$ cat src/rtl/stack_push_seq_if.sv
// Stack write port between the push sequencer and data memory.
// master: mem_wr, mem_addr, mem_wdata out; mem_ack in. slave: mirror.
interface stack_push_seq_if #(
  parameter int ADDR_W = 12
);
  logic              mem_wr;
  logic [ADDR_W-1:0] mem_addr;
  logic [15:0]       mem_wdata;
  logic              mem_ack;

  modport master (
    output mem_wr,
    output mem_addr,
    output mem_wdata,
    input  mem_ack
  );

  modport slave (
    input  mem_wr,
    input  mem_addr,
    input  mem_wdata,
    output mem_ack
  );
endinterface

$ cat src/rtl/stack_push_seq.sv
// Stack-frame push sequencer for CALL and interrupt entry; owns SP.
// Ports: clk, rst (sync, active-high); interrupt, call_req/call_target,
// ret_pc, ccr_in, sp_inc in; mem (write bus, master); freeze, busy,
// call_ack, pc_load, pc_target, ccr_clr, sp_out, stack_ovf out.
// Optional macro INT_PENDING_EN: remember one interrupt raised while busy.
module stack_push_seq #(
  parameter int                ADDR_W     = 12,
  parameter logic [ADDR_W-1:0] SP_INIT    = 12'hFFF,
  parameter logic [31:0]       INT_VECTOR = 32'h0000_0020
) (
  input  logic              clk,
  input  logic              rst,
  input  logic              interrupt,
  input  logic              call_req,
  input  logic [31:0]       call_target,
  input  logic [31:0]       ret_pc,
  input  logic [2:0]        ccr_in,
  input  logic              sp_inc,
  stack_push_seq_if.master  mem,
  output logic              freeze,
  output logic              busy,
  output logic              call_ack,
  output logic              pc_load,
  output logic [31:0]       pc_target,
  output logic              ccr_clr,
  output logic [ADDR_W-1:0] sp_out,
  output logic              stack_ovf
);

  typedef enum logic [2:0] {
    IDLE,
    PUSH_LO,
    PUSH_HI,
    PUSH_CCR,
    LOAD_PC
  } state_t;

  state_t            state;
  logic [ADDR_W-1:0] sp;
  logic [31:0]       ret_q;
  logic [31:0]       tgt_q;
  logic [2:0]        ccr_q;
  logic              is_int;
  logic              int_take;

`ifdef INT_PENDING_EN
  logic int_pend;

  assign int_take = interrupt | int_pend;

  always_ff @(posedge clk) begin
    if (rst) begin
      int_pend <= 1'b0;
    end else if (state != IDLE) begin
      if (interrupt)
        int_pend <= 1'b1;
    end else if (int_take) begin
      int_pend <= 1'b0;
    end
  end
`else
  assign int_take = interrupt;
`endif

  assign mem.mem_addr = sp;
  assign sp_out       = sp;
  assign freeze       = busy;

  always_ff @(posedge clk) begin
    if (rst) begin
      state         <= IDLE;
      sp            <= SP_INIT;
      ret_q         <= '0;
      tgt_q         <= '0;
      ccr_q         <= '0;
      is_int        <= 1'b0;
      busy          <= 1'b0;
      call_ack      <= 1'b0;
      pc_load       <= 1'b0;
      pc_target     <= '0;
      ccr_clr       <= 1'b0;
      stack_ovf     <= 1'b0;
      mem.mem_wr    <= 1'b0;
      mem.mem_wdata <= '0;
    end else begin
      call_ack <= 1'b0;
      pc_load  <= 1'b0;
      ccr_clr  <= 1'b0;
      unique case (state)
        IDLE: begin
          if (sp_inc)
            sp <= sp + 1'b1;
          if (int_take || call_req) begin
            ret_q         <= ret_pc;
            ccr_q         <= ccr_in;
            is_int        <= int_take;
            tgt_q         <= int_take ? INT_VECTOR : call_target;
            call_ack      <= !int_take;
            busy          <= 1'b1;
            mem.mem_wr    <= 1'b1;
            mem.mem_wdata <= ret_pc[15:0];
            state         <= PUSH_LO;
          end
        end
        PUSH_LO: begin
          if (mem.mem_ack) begin
            sp            <= sp - 1'b1;
            if (sp == '0)
              stack_ovf   <= 1'b1;
            mem.mem_wdata <= ret_q[31:16];
            state         <= PUSH_HI;
          end
        end
        PUSH_HI: begin
          if (mem.mem_ack) begin
            sp            <= sp - 1'b1;
            if (sp == '0)
              stack_ovf   <= 1'b1;
            if (is_int) begin
              mem.mem_wdata <= {13'b0, ccr_q};
              state         <= PUSH_CCR;
            end else begin
              mem.mem_wr <= 1'b0;
              pc_load    <= 1'b1;
              pc_target  <= tgt_q;
              state      <= LOAD_PC;
            end
          end
        end
        PUSH_CCR: begin
          if (mem.mem_ack) begin
            sp          <= sp - 1'b1;
            if (sp == '0)
              stack_ovf <= 1'b1;
            mem.mem_wr  <= 1'b0;
            pc_load     <= 1'b1;
            pc_target   <= tgt_q;
            ccr_clr     <= is_int;
            state       <= LOAD_PC;
          end
        end
        LOAD_PC: begin
          busy  <= 1'b0;
          state <= IDLE;
        end
        default: begin
          busy       <= 1'b0;
          mem.mem_wr <= 1'b0;
          state      <= IDLE;
        end
      endcase
    end
  end

endmodule

$ cat src/flat_wrapper.sv
// flat-port wrapper written by rule: the top's interface ports become plain ports
module stack_push_seq_flat 
#(
  parameter int                ADDR_W     = 12,
  parameter logic [ADDR_W-1:0] SP_INIT    = 12'hFFF,
  parameter logic [31:0]       INT_VECTOR = 32'h0000_0020
)
  (clk, rst, interrupt, call_req, call_target, ret_pc, ccr_in, sp_inc, freeze, busy, call_ack, pc_load, pc_target, ccr_clr, sp_out, stack_ovf, mem_mem_wr, mem_mem_addr, mem_mem_wdata, mem_mem_ack);
  stack_push_seq_if #(.ADDR_W(ADDR_W)) mem_i ();
  input  logic clk;
  input  logic rst;
  input  logic interrupt;
  input  logic call_req;
  input  logic [31:0] call_target;
  input  logic [31:0] ret_pc;
  input  logic [2:0] ccr_in;
  input  logic sp_inc;
  output logic freeze;
  output logic busy;
  output logic call_ack;
  output logic pc_load;
  output logic [31:0] pc_target;
  output logic ccr_clr;
  output logic [ADDR_W-1:0] sp_out;
  output logic stack_ovf;
  output wire logic [$bits(mem_i.mem_wr)-1:0] mem_mem_wr;
  output wire logic [$bits(mem_i.mem_addr)-1:0] mem_mem_addr;
  output wire logic [$bits(mem_i.mem_wdata)-1:0] mem_mem_wdata;
  input wire logic [$bits(mem_i.mem_ack)-1:0] mem_mem_ack;
  assign mem_mem_wr = mem_i.mem_wr;
  assign mem_mem_addr = mem_i.mem_addr;
  assign mem_mem_wdata = mem_i.mem_wdata;
  assign mem_i.mem_ack = mem_mem_ack;
  stack_push_seq #(.ADDR_W(ADDR_W), .SP_INIT(SP_INIT), .INT_VECTOR(INT_VECTOR)) u_core (.clk(clk), .rst(rst), .interrupt(interrupt), .call_req(call_req), .call_target(call_target), .ret_pc(ret_pc), .ccr_in(ccr_in), .sp_inc(sp_inc), .mem(mem_i), .freeze(freeze), .busy(busy), .call_ack(call_ack), .pc_load(pc_load), .pc_target(pc_target), .ccr_clr(ccr_clr), .sp_out(sp_out), .stack_ovf(stack_ovf));
endmodule
$ cat config.mk
export PLATFORM = asap7
export DESIGN_NAME = stack_push_seq_flat
export DESIGN_NICKNAME = d
export VERILOG_FILES = /design/src/rtl/stack_push_seq_if.sv /design/src/rtl/stack_push_seq.sv /design/src/flat_wrapper.sv
export SDC_FILE = /design/constraint.sdc
export NUM_CORES = 1
export LEC_CHECK = 0
export ABC_AREA = 1
export ABC_CLOCK_PERIOD_IN_PS = 880
export BUFFER_PORTS_ARGS = -buffer_cell BUFx2_ASAP7_75t_R
export CAP_MARGIN = 5
export CORE_UTILIZATION = 59
export CORNER = TC
export DETAILED_ROUTE_END_ITERATION = 8
export GPL_TIMING_DRIVEN = 0
export PLACE_DENSITY = 0.89
export SETUP_SLACK_MARGIN = 50.0
export SYNTH_ARGS = -nofsm -noshare
export SYNTH_HDL_FRONTEND = slang
export SYNTH_SLANG_ARGS = --single-unit
$ cat constraint.sdc
# times in ps, capacitances in fF
create_clock -name clk -period 880 [get_ports clk]
set_input_delay 88 -clock clk [delete_from_list [all_inputs] [get_ports clk]]
set_output_delay 88 -clock clk [all_outputs]
set_load 5 [all_outputs]
==> results.txt, run 1 <==
- For this configuration, the core starts out at a cell density of 0.608.
* Gate Count Post-Synth: 614
* Count of placed standard cells including taps: 848
- Kind of path behind the tightest hold check: in2reg
- Top routing layer in use: M5
- For this design the ratio of total power to cell area is 9420 nW/um2.
- The finished cells cover 99.7 um2.
* CTS hold repair buffers: 0
* Maximum number of pins on one net before global-route repair: 17
- Via count: 6003
- Summed over all layers, the global routing overflow is 0.
- Cell area after synthesis: 80.0 um2
- Top-level port count: 152
- Before CTS, the worst setup slack after placement is roughly 540 ps.
* Portion of total power attributed to combinational logic: 0.487
- Commonest cells after routing, fill and taps aside: 191 x BUFx2_ASAP7_75t_R, 127 x INVx1_ASAP7_75t_R, 121 x DFFHQNx1_ASAP7_75t_R
- Share of power burned in the clock network: 0.226
- Critical path data arrival time: 402 ps
- Cell internal power was estimated by the tool at 0.580 mW.
- Number of sinks on the clock net: between 100 and 150
- For the pin with the worst max-slew slack, the measured transition is about 82 ps.
- Of the total power, the share spent switching nets is 0.382.
* Synth Area per Inst: 0.130 um2
* Detail Route M3 WL: 791 um
* Seq pwr share: 0.287
* Post-place instance area: 93.4 um2
* Worst max-slew margin expressed relative to the limit: 0.745
* First-pass GRT wire length: around 2700 um
- Setup repair after global routing left no endpoint under its margin.
* Length of routed M4 wiring: 207 um
* Leakage power figure: between 90 and 100 nW
- The slowest stage of the critical path is the DFFHQNx1_ASAP7_75t_R cell.
- For this run, the top clock speed supported by timing is 3000 MHz.
* Crit path kind: reg2reg
- Horizontal die dimension: 13.6 um
* Post-synthesis sequential area ratio: 0.441
- Total Routed Length: ~1700 um
- The number of pins with negative max-slew slack in the final report came to 0.
- In this run, distinct cell masters in the synthesized netlist total 35.
- Via count of the first global-routing pass: roughly 5700
* Post-synthesis net count: 688
- Of the total synthesized cell area, the portion taken by AND, OR, NAND and NOR gates is 0.114.
* Nets: 857
* Per-cell routed wire length: 1.91 um
- At the later pin of the worst-skew pair, clock insertion delay measures 83 ps.
- Top-area cell type share of the netlist area: 0.441
- Top post-synthesis cells by area: DFFHQNx1_ASAP7_75t_R 44%, INVx1_ASAP7_75t_R 6.9%, OA211x2_ASAP7_75t_R 5.7%, OA21x2_ASAP7_75t_R 5.2%, NAND2x1_ASAP7_75t_R 4.9%
- Wire length on M2: 584 um
- IR analysis of the VDD net gives a maximum drop of 0.00465 V.
- Sequence of cells on the critical path: NAND3x2, INVx2, FAx1, OAI21x1, OAI21x1, AOI21x1, OAI21x1, OAI21x1, OAI21x1
* Starting DRC count in detailed routing: 95
* Part of the cycle the worst path needs: 0.379
- Dominant combinational cell family by area after synthesis: compound AO/OA/AOI/OAI gates
* Crit path launch type: flip-flop
- Adder-Cell Fraction of Synth Area: 0.00255
- Among all flip-flop cells after synthesis, the most frequent one is DFFHQNx1_ASAP7_75t_R.
* Total routing usage reported by global routing: 0.114
* Post-synthesis cell type with the largest combined area: DFFHQNx1_ASAP7_75t_R
- Final cell count without fillers: 879
- CTS resizes: 0
- Between clock sinks in the finished design, the worst skew comes to 5.58 ps.
- In this run the remaining antenna-violating nets after routing total 0.
- Overall die area: around 190 um2
- Of all flip-flops after synthesis, the portion carrying an async set or reset was 0.
- Most common library cell in the layout ignoring fill and taps: BUFx2_ASAP7_75t_R
* Fin. Hold Viols: 0
- The worst path in the final design needs a cycle of 333 ps, including I/O delays and setup.
* Total clock buffers created by CTS: 17
- Number of buffer cells added on primary ports: 150
- Utilization of the core after routing: 0.757
- In the routed design, unresolved DRC markers number 0.
- CP Data Required Time: 949 ps
- Setup violations remaining at the end of the flow were counted as 0.
- Relative to the synthesized area, the layout overhead comes to 24.6%.
- From bottom edge to top edge, the die measures 13.6 um.
* Via-to-Cell Ratio: 6.83
- After routing, the total negative slack on setup checks comes to 0 ps.
* Clock tree root driver cell: BUFx4_ASAP7_75t_R
- Buffers added to address setup during post-CTS repair amount to 0.
* Post-CTS clock slew at the launch and capture registers of the worst setup and hold paths: 14 ps
- Number of H-tree levels: 4
* Total of max-cap violations: 0
- Detailed placement ended at an HPWL of ~1300 um.
- Biggest cell delay along the critical path: just over 80 ps
* Status: complete, no violations
* Synthesized flop and latch total: 121
* Clock tree from TritonCTS: built
* Number of rows in the core area: 42
- Of the cells placed in the final design, the portion with a size suffix greater than 1 is 0.440.
* Dominant cell type by count on the critical path: OAI21x1_ASAP7_75t_R
- 0 antenna diodes ended up in the layout.
- YS warnings: 1
* Kind of capture point of the worst setup path: flip-flop
* RePlAce Congestion: 0.558
- The region available for standard cell placement spans 132 um2.
- Along the worst path, the maximum fanout reaches 9.
- The pre-antenna-repair detailed-routing pass consisted of 4 iterations.
- Of the total synthesized cell area, the portion taken by XOR and XNOR cells is 0.0284.
- Setup slack of the critical path after layout: 547 ps
* Maximum count of clock buffers along a single path: 2
- Sw power: 0.359 mW
- Complex-gate fraction of the synthesized area: 0.285
## stage by stage
| step | hold slack [ps] | power (mW) |
|---|---|---|
| after global routing | 19.2 | 0.969 |
| after global placement | 52.6 | 0.723 |
| after detailed placement | 53.3 | 0.730 |
| after floorplan | 51.4 | 0.659 |
| final | 25.0 | 0.939 |
| after CTS | 22.6 | 0.941 |
## critical path, delay by kind of cell, from the launching register on
family | cells | cell delay (ps)
buffers and inverters | 1 | 32
AND/OR/NAND/NOR | 1 | 46
flip-flops | 1 | 81
adder cells (fa/ha/maj) | 1 | 41
AO/OA/AOI/OAI | 6 | 117
## path summary, 6_finish.rpt
path	end	depth (start not counted)	slack (ps)	startpoint
hold / removal	u_core.tgt_q[22]$_SDFFE_PP0P_	2	25	call_target[22]
setup / recovery	u_core.mem.mem_addr[8]$_SDFFE_PP1P_	9	547	u_core.state[0]$_SDFFE_PP0P_
hold reg to reg	u_core.mem.mem_wdata[3]$_SDFFE_PP0P_	1	53	u_core.mem.mem_wdata[3]$_SDFFE_PP0P_
setup reg to reg	u_core.mem.mem_addr[8]$_SDFFE_PP1P_	9	547	u_core.state[0]$_SDFFE_PP0P_
## cells in the mapped netlist, types with 2 or more instances
library cell and n:
INVx1_ASAP7_75t_R 127, DFFHQNx1_ASAP7_75t_R 121, NAND2x1_ASAP7_75t_R 45, OA21x2_ASAP7_75t_R 41
BUFx2_ASAP7_75t_R 40, OA211x2_ASAP7_75t_R 39, OAI21x1_ASAP7_75t_R 33, AO32x1_ASAP7_75t_R 31
AOI21x1_ASAP7_75t_R 23, AO21x1_ASAP7_75t_R 17, AO22x1_ASAP7_75t_R 13, XOR2x2_ASAP7_75t_R 12
AND2x2_ASAP7_75t_R 11, NOR2x1_ASAP7_75t_R 11, AND3x1_ASAP7_75t_R 6, INVx2_ASAP7_75t_R 6
AO221x1_ASAP7_75t_R 5, BUFx3_ASAP7_75t_R 5, OR3x1_ASAP7_75t_R 4, BUFx12f_ASAP7_75t_R 3
NAND2x2_ASAP7_75t_R 3, NAND3x1_ASAP7_75t_R 2, NAND3x2_ASAP7_75t_R 2, NOR2x2_ASAP7_75t_R 2
OR2x2_ASAP7_75t_R 2
## power groups by stage
stage          clock network, mW  registers (mW)  logic [mW]
3_3_place_gp                   0           0.274       0.449
6_report                   0.212           0.269       0.458
5_1_grt                    0.218           0.272       0.479
4_1_cts                    0.213           0.270       0.459
3_5_place_dp                   0           0.275       0.456
2_1_floorplan                  0           0.271       0.387
## sequential cells by signal (all words and copies together), names as in the netlist, 3 cells and up
register,cells
u_core.ccr_q,3
u_core.mem.mem_addr,12
u_core.mem.mem_wdata,16
u_core.pc_target,32
u_core.ret_q,16
u_core.state,3
u_core.tgt_q,32
## kinds of logic after synthesis
family | count (synthesis)
and+or+nand+nor | 93
AOI/OAI and AO/OA | 202
adders and majority gates | 1
DFF | 121
xor gates and xnor gates | 14
buffers and inverters | 183
## layout make-up
| cell class | instances | area, um2 |
|---|---|---|
| timing repair buffer | 150 | 10.9 |
| sequential | 121 | 35.3 |
| clock inverter | 4 | 0.379 |
| tap | 84 | 2.45 |
| multi-input combinational | 310 | 34.4 |
| inverter | 133 | 5.90 |
| fill | 609 | 32.0 |
| clock buffer | 27 | 5.89 |
| buffer | 50 | 4.40 |
## metal layers
| metal | vias up | GRT usage |
|---|---|---|
| M1 | 2351 | - |
| M4 | 101 | 0.0505 |
| M7 | - | 0 |
| M3 | 392 | 0.223 |
| M2 | 3159 | 0.241 |
| M5 | 0 | 0.0436 |
| M6 | 0 | 0 |
No activity file was read; power rests on OpenSTA's default activity.
==> run 2: changes to the inputs <==
--- a/config.mk
+++ b/config.mk
@@ -6,14 +6,14 @@
 export NUM_CORES = 1
 export LEC_CHECK = 0
 export ABC_AREA = 1
-export ABC_CLOCK_PERIOD_IN_PS = 880
+export ABC_CLOCK_PERIOD_IN_PS = 280
 export BUFFER_PORTS_ARGS = -buffer_cell BUFx2_ASAP7_75t_R
 export CAP_MARGIN = 5
-export CORE_UTILIZATION = 59
+export CORE_UTILIZATION = 49
 export CORNER = TC
 export DETAILED_ROUTE_END_ITERATION = 8
 export GPL_TIMING_DRIVEN = 0
-export PLACE_DENSITY = 0.89
+export PLACE_DENSITY = 0.8
 export SETUP_SLACK_MARGIN = 50.0
 export SYNTH_ARGS = -nofsm -noshare
 export SYNTH_HDL_FRONTEND = slang
==> constraint.sdc (replaced) <==
# times in ps, capacitances in fF
create_clock -name clk -period 280 [get_ports clk]
set_input_delay 28 -clock clk [delete_from_list [all_inputs] [get_ports clk]]
set_output_delay 28 -clock clk [all_outputs]
set_load 5 [all_outputs]
==> results.txt, run 2 (synthesized netlist as in run 1, its figures left out) <==
- Status: finished with violations (was complete, no violations).
- Violations in the final reports: negative setup slack
* RSZ-0062 raised after global routing: yes (was no)
- The horizontal extent of the die is 14.8 um (was 13.6 um).
- Worst max-slew margin expressed relative to the limit: 0.811 (was 0.745)
- RePlAce Congestion: 0.564 (was 0.558)
- Internal reg-to-reg setup slack: -18 ps (was 547 ps)
- Commonest cells after routing, fill and taps aside: 303 x BUFx2_ASAP7_75t_R, 119 x DFFHQNx1_ASAP7_75t_R, 111 x INVx1_ASAP7_75t_R (was 191 x BUFx2_ASAP7_75t_R, 127 x INVx1_ASAP7_75t_R, 121 x DFFHQNx1_ASAP7_75t_R).
- Number of failing setup endpoints in the final timing report: 23 (was 0)
- The count of placed standard cells including taps came to 858 (was 848).
- The initial standard-cell utilization of the core is 0.495 (was 0.608).
- Max Slew Vio Count: 0 (unchanged)
* Post-CTS clock slew at the launch and capture registers of the worst setup and hold paths: 15 ps (was 14 ps)
- The floorplan die area came to 218 um2 (was 186 um2).
- The half-perimeter wire length after placement came to 1330 um (was 1270 um).
- Area delta synth->final: 57.2% (was 24.6%)
* Final-layout worst hold slack: 2.49 ps (was 25.0 ps)
* Total clock buffers created by CTS: 17 (unchanged)
- The number of hold-slack violations in the final timing report was 0 (unchanged).
- The number of fill cells in the layout came to 644 (was 609).
* Final cell count without fillers: 1117 (was 879)
- Maximum count of clock buffers along a single path: 2 (unchanged)
* Via count of the first global-routing pass: 7114 (was 5708)
* Total Routed Length: 2300 um (was 1680 um)
- Largest registers ranked by flip-flop count: u_core.pc_target (32), u_core.tgt_q (32) (unchanged)
* CP Data Required Time: 348 ps (was 949 ps)
- Number of rows in the core area: 47 (was 42)
- Number of buffer cells added on primary ports: 150 (unchanged)
* Area of the placeable core: 162 um2 (was 132 um2)
- Minimum clock period after layout: 298 ps (was 333 ps)
- The signal arrival time at the worst endpoint was 366 ps (was 402 ps).
- Residual overflow from global routing: 0 (unchanged)
* DRC violations left: 0 (unchanged)
- Worst-case clock skew: 4.61 ps (was 5.58 ps)
- The max-cap violation count is 0 (unchanged).
- VDD IR-drop max: 0.00958 V (was 0.00465 V)
* Starting DRC count in detailed routing: 182 (was 95)
- Leakage power figure: 129 nW (was 90.1 nW)
- The via total after detailed routing came to 7325 (was 6003).
- Share of layout cells above drive strength 1: 0.615 (was 0.440)
- Power Density: 27500 nW/um2 (was 9420 nW/um2)
- The iteration count of the initial detailed-routing pass is 4 (unchanged).
* Top-level port count: 152 (unchanged)
- The count of nets after finishing is 1084 (was 857).
- Total routing usage reported by global routing: 0.126 (was 0.114)
- Maximum number of pins on one net before global-route repair: 17 (unchanged)
- Clock tree from TritonCTS: built (unchanged)
- The number of vias per cell after detailed routing was 6.56 (was 6.83).
- The root buffer selected by CTS is BUFx4_ASAP7_75t_R (unchanged).
* Die extent in y: 14.8 um (was 13.6 um)
* Crit path launch type: flip-flop (unchanged)
- The highest achievable clock rate is 3350 MHz (was 3000 MHz).
- Per-cell routed wire length: 2.06 um (was 1.91 um)
- Most common library cell in the layout ignoring fill and taps: BUFx2_ASAP7_75t_R (unchanged)
* Inserted Diodes: 0 (unchanged)
* Number of H-tree levels: 4 (unchanged)
- The maximum fanout along the worst path is 5 (was 9).
* Kind of capture point of the worst setup path: flip-flop (unchanged)
- The residual antenna-violating net count after detailed routing came to 0 (unchanged).
- The total clock sinks is 121 (unchanged).
* Setup slack of the critical path after layout: -18.1 ps (was 547 ps)
- First-pass GRT wire length: 3420 um (was 2650 um)
- The worst-margin pin slew is 60.6 ps (was 81.6 ps).
- Clock latency on the worst-skew pair: 83 ps (about the same)
- Crit path kind: reg2reg (unchanged)
* Part of the cycle the worst path needs: 1.06 (was 0.379)
- Kind of path behind the tightest hold check: in2reg (unchanged)
[run 2: changes by cell type in the layout (fill, tap and decap cells not counted), moves of 5 or more]
cell,previous run,this run
BUFx2_ASAP7_75t_R,191,303
BUFx3_ASAP7_75t_R,5,55
BUFx6f_ASAP7_75t_R,1,50
NAND2x1_ASAP7_75t_R,45,17
NAND2x2_ASAP7_75t_R,3,31
INVx1_ASAP7_75t_R,127,111
BUFx12f_ASAP7_75t_R,3,15
INVx2_ASAP7_75t_R,6,18
AND2x2_ASAP7_75t_R,11,6
AND2x4_ASAP7_75t_R,1,6
[run 2: stage by stage]
step | cell area, um2 | power [mW] | utilization | TNS (ps) | setup WS (ps)
6_report | 126 | 3.46 | 0.778 | -257 | -18.1
5_1_grt | 126 | 3.56 | 0.778 | -462 | -27.5
4_1_cts | 122 | 3.30 | 0.753 | -101 | -14.8
3_5_place_dp | 95.7 | 2.35 | 0.592 | -771 | -43.3
3_3_place_gp | 95.7 | 2.33 | 0.592 | -568 | -36.6
2_1_floorplan | 82.0 | 2.12 | - | -166 | -12.0
[run 2: layer usage]
| layer | GRT usage | vias up | wire (um) | part of all wire |
|---|---|---|---|---|
| M6 | 0 | 0 | 0 | 0 |
| M2 | 0.248 | 3860 | 730 | 0.32 |
| M1 | - | 2804 | - | - |
| M3 | 0.275 | 520 | 1200 | 0.52 |
| M5 | 0.0486 | 2 | 129 | 0.056 |
| M4 | 0.0380 | 139 | 240 | 0.10 |
| M7 | 0 | - | 0 | 0 |
[run 2: cell type report]
type | count | area (um2) | area share
repair inverters | 1 | 0.117 | 0.000927
clock inverters | 5 | 0.481 | 0.00383
multi-input cells | 311 | 37.0 | 0.294
clock buffers | 27 | 5.35 | 0.0425
well taps | 94 | 2.74 | 0.0218
inverters | 133 | 6.24 | 0.0496
repair buffers | 375 | 32.1 | 0.256
flip-flops and latches | 121 | 35.3 | 0.281
plain buffers | 50 | 6.43 | 0.0511
[run 2: power by group]
part,internal [mW],switching (mW),total [mW]
Combinational,0.992,0.994,1.99
Sequential,0.759,0.0921,0.851
Clock,0.401,0.226,0.627
[run 2: path summary, 6_finish.rpt]
kind	start	endpoint	depth (start not counted)
worst max-delay path	u_core.state[1]$_SDFFE_PP0P_	u_core.mem.mem_wdata[7]$_SDFFE_PP0P_	12
worst min-delay path	ret_pc[12]	u_core.mem.mem_wdata[12]$_SDFFE_PP0P_	5
worst max register to register	u_core.state[1]$_SDFFE_PP0P_	u_core.mem.mem_wdata[7]$_SDFFE_PP0P_	12
worst min register to register	u_core.mem.mem_wdata[12]$_SDFFE_PP0P_	u_core.mem.mem_wdata[12]$_SDFFE_PP0P_	1
[run 2: critical path, stage by stage (launching register included)]
cell                  delay (ps)
DFFHQNx2_ASAP7_75t_R          71
INVx2_ASAP7_75t_R             15
NAND2x2_ASAP7_75t_R           14
INVx2_ASAP7_75t_R             13
NAND2x2_ASAP7_75t_R           17
NOR2x2_ASAP7_75t_R            12
AO21x1_ASAP7_75t_R            25
OA21x2_ASAP7_75t_R            21
NAND2x2_ASAP7_75t_R           23
BUFx6f_ASAP7_75t_R            24
BUFx12f_ASAP7_75t_R           17
OAI21x1_ASAP7_75t_R           11
AOI21x1_ASAP7_75t_R           16
[run 2: what timing repair did]
action,4_1_cts,5_1_grt
setup endpoints to repair,139,136
hold buffers,140,10
pin swaps,70,28
resized for setup,126,53
setup buffers,47,13
endpoints found under the hold margin,73,10
cloned,13,4
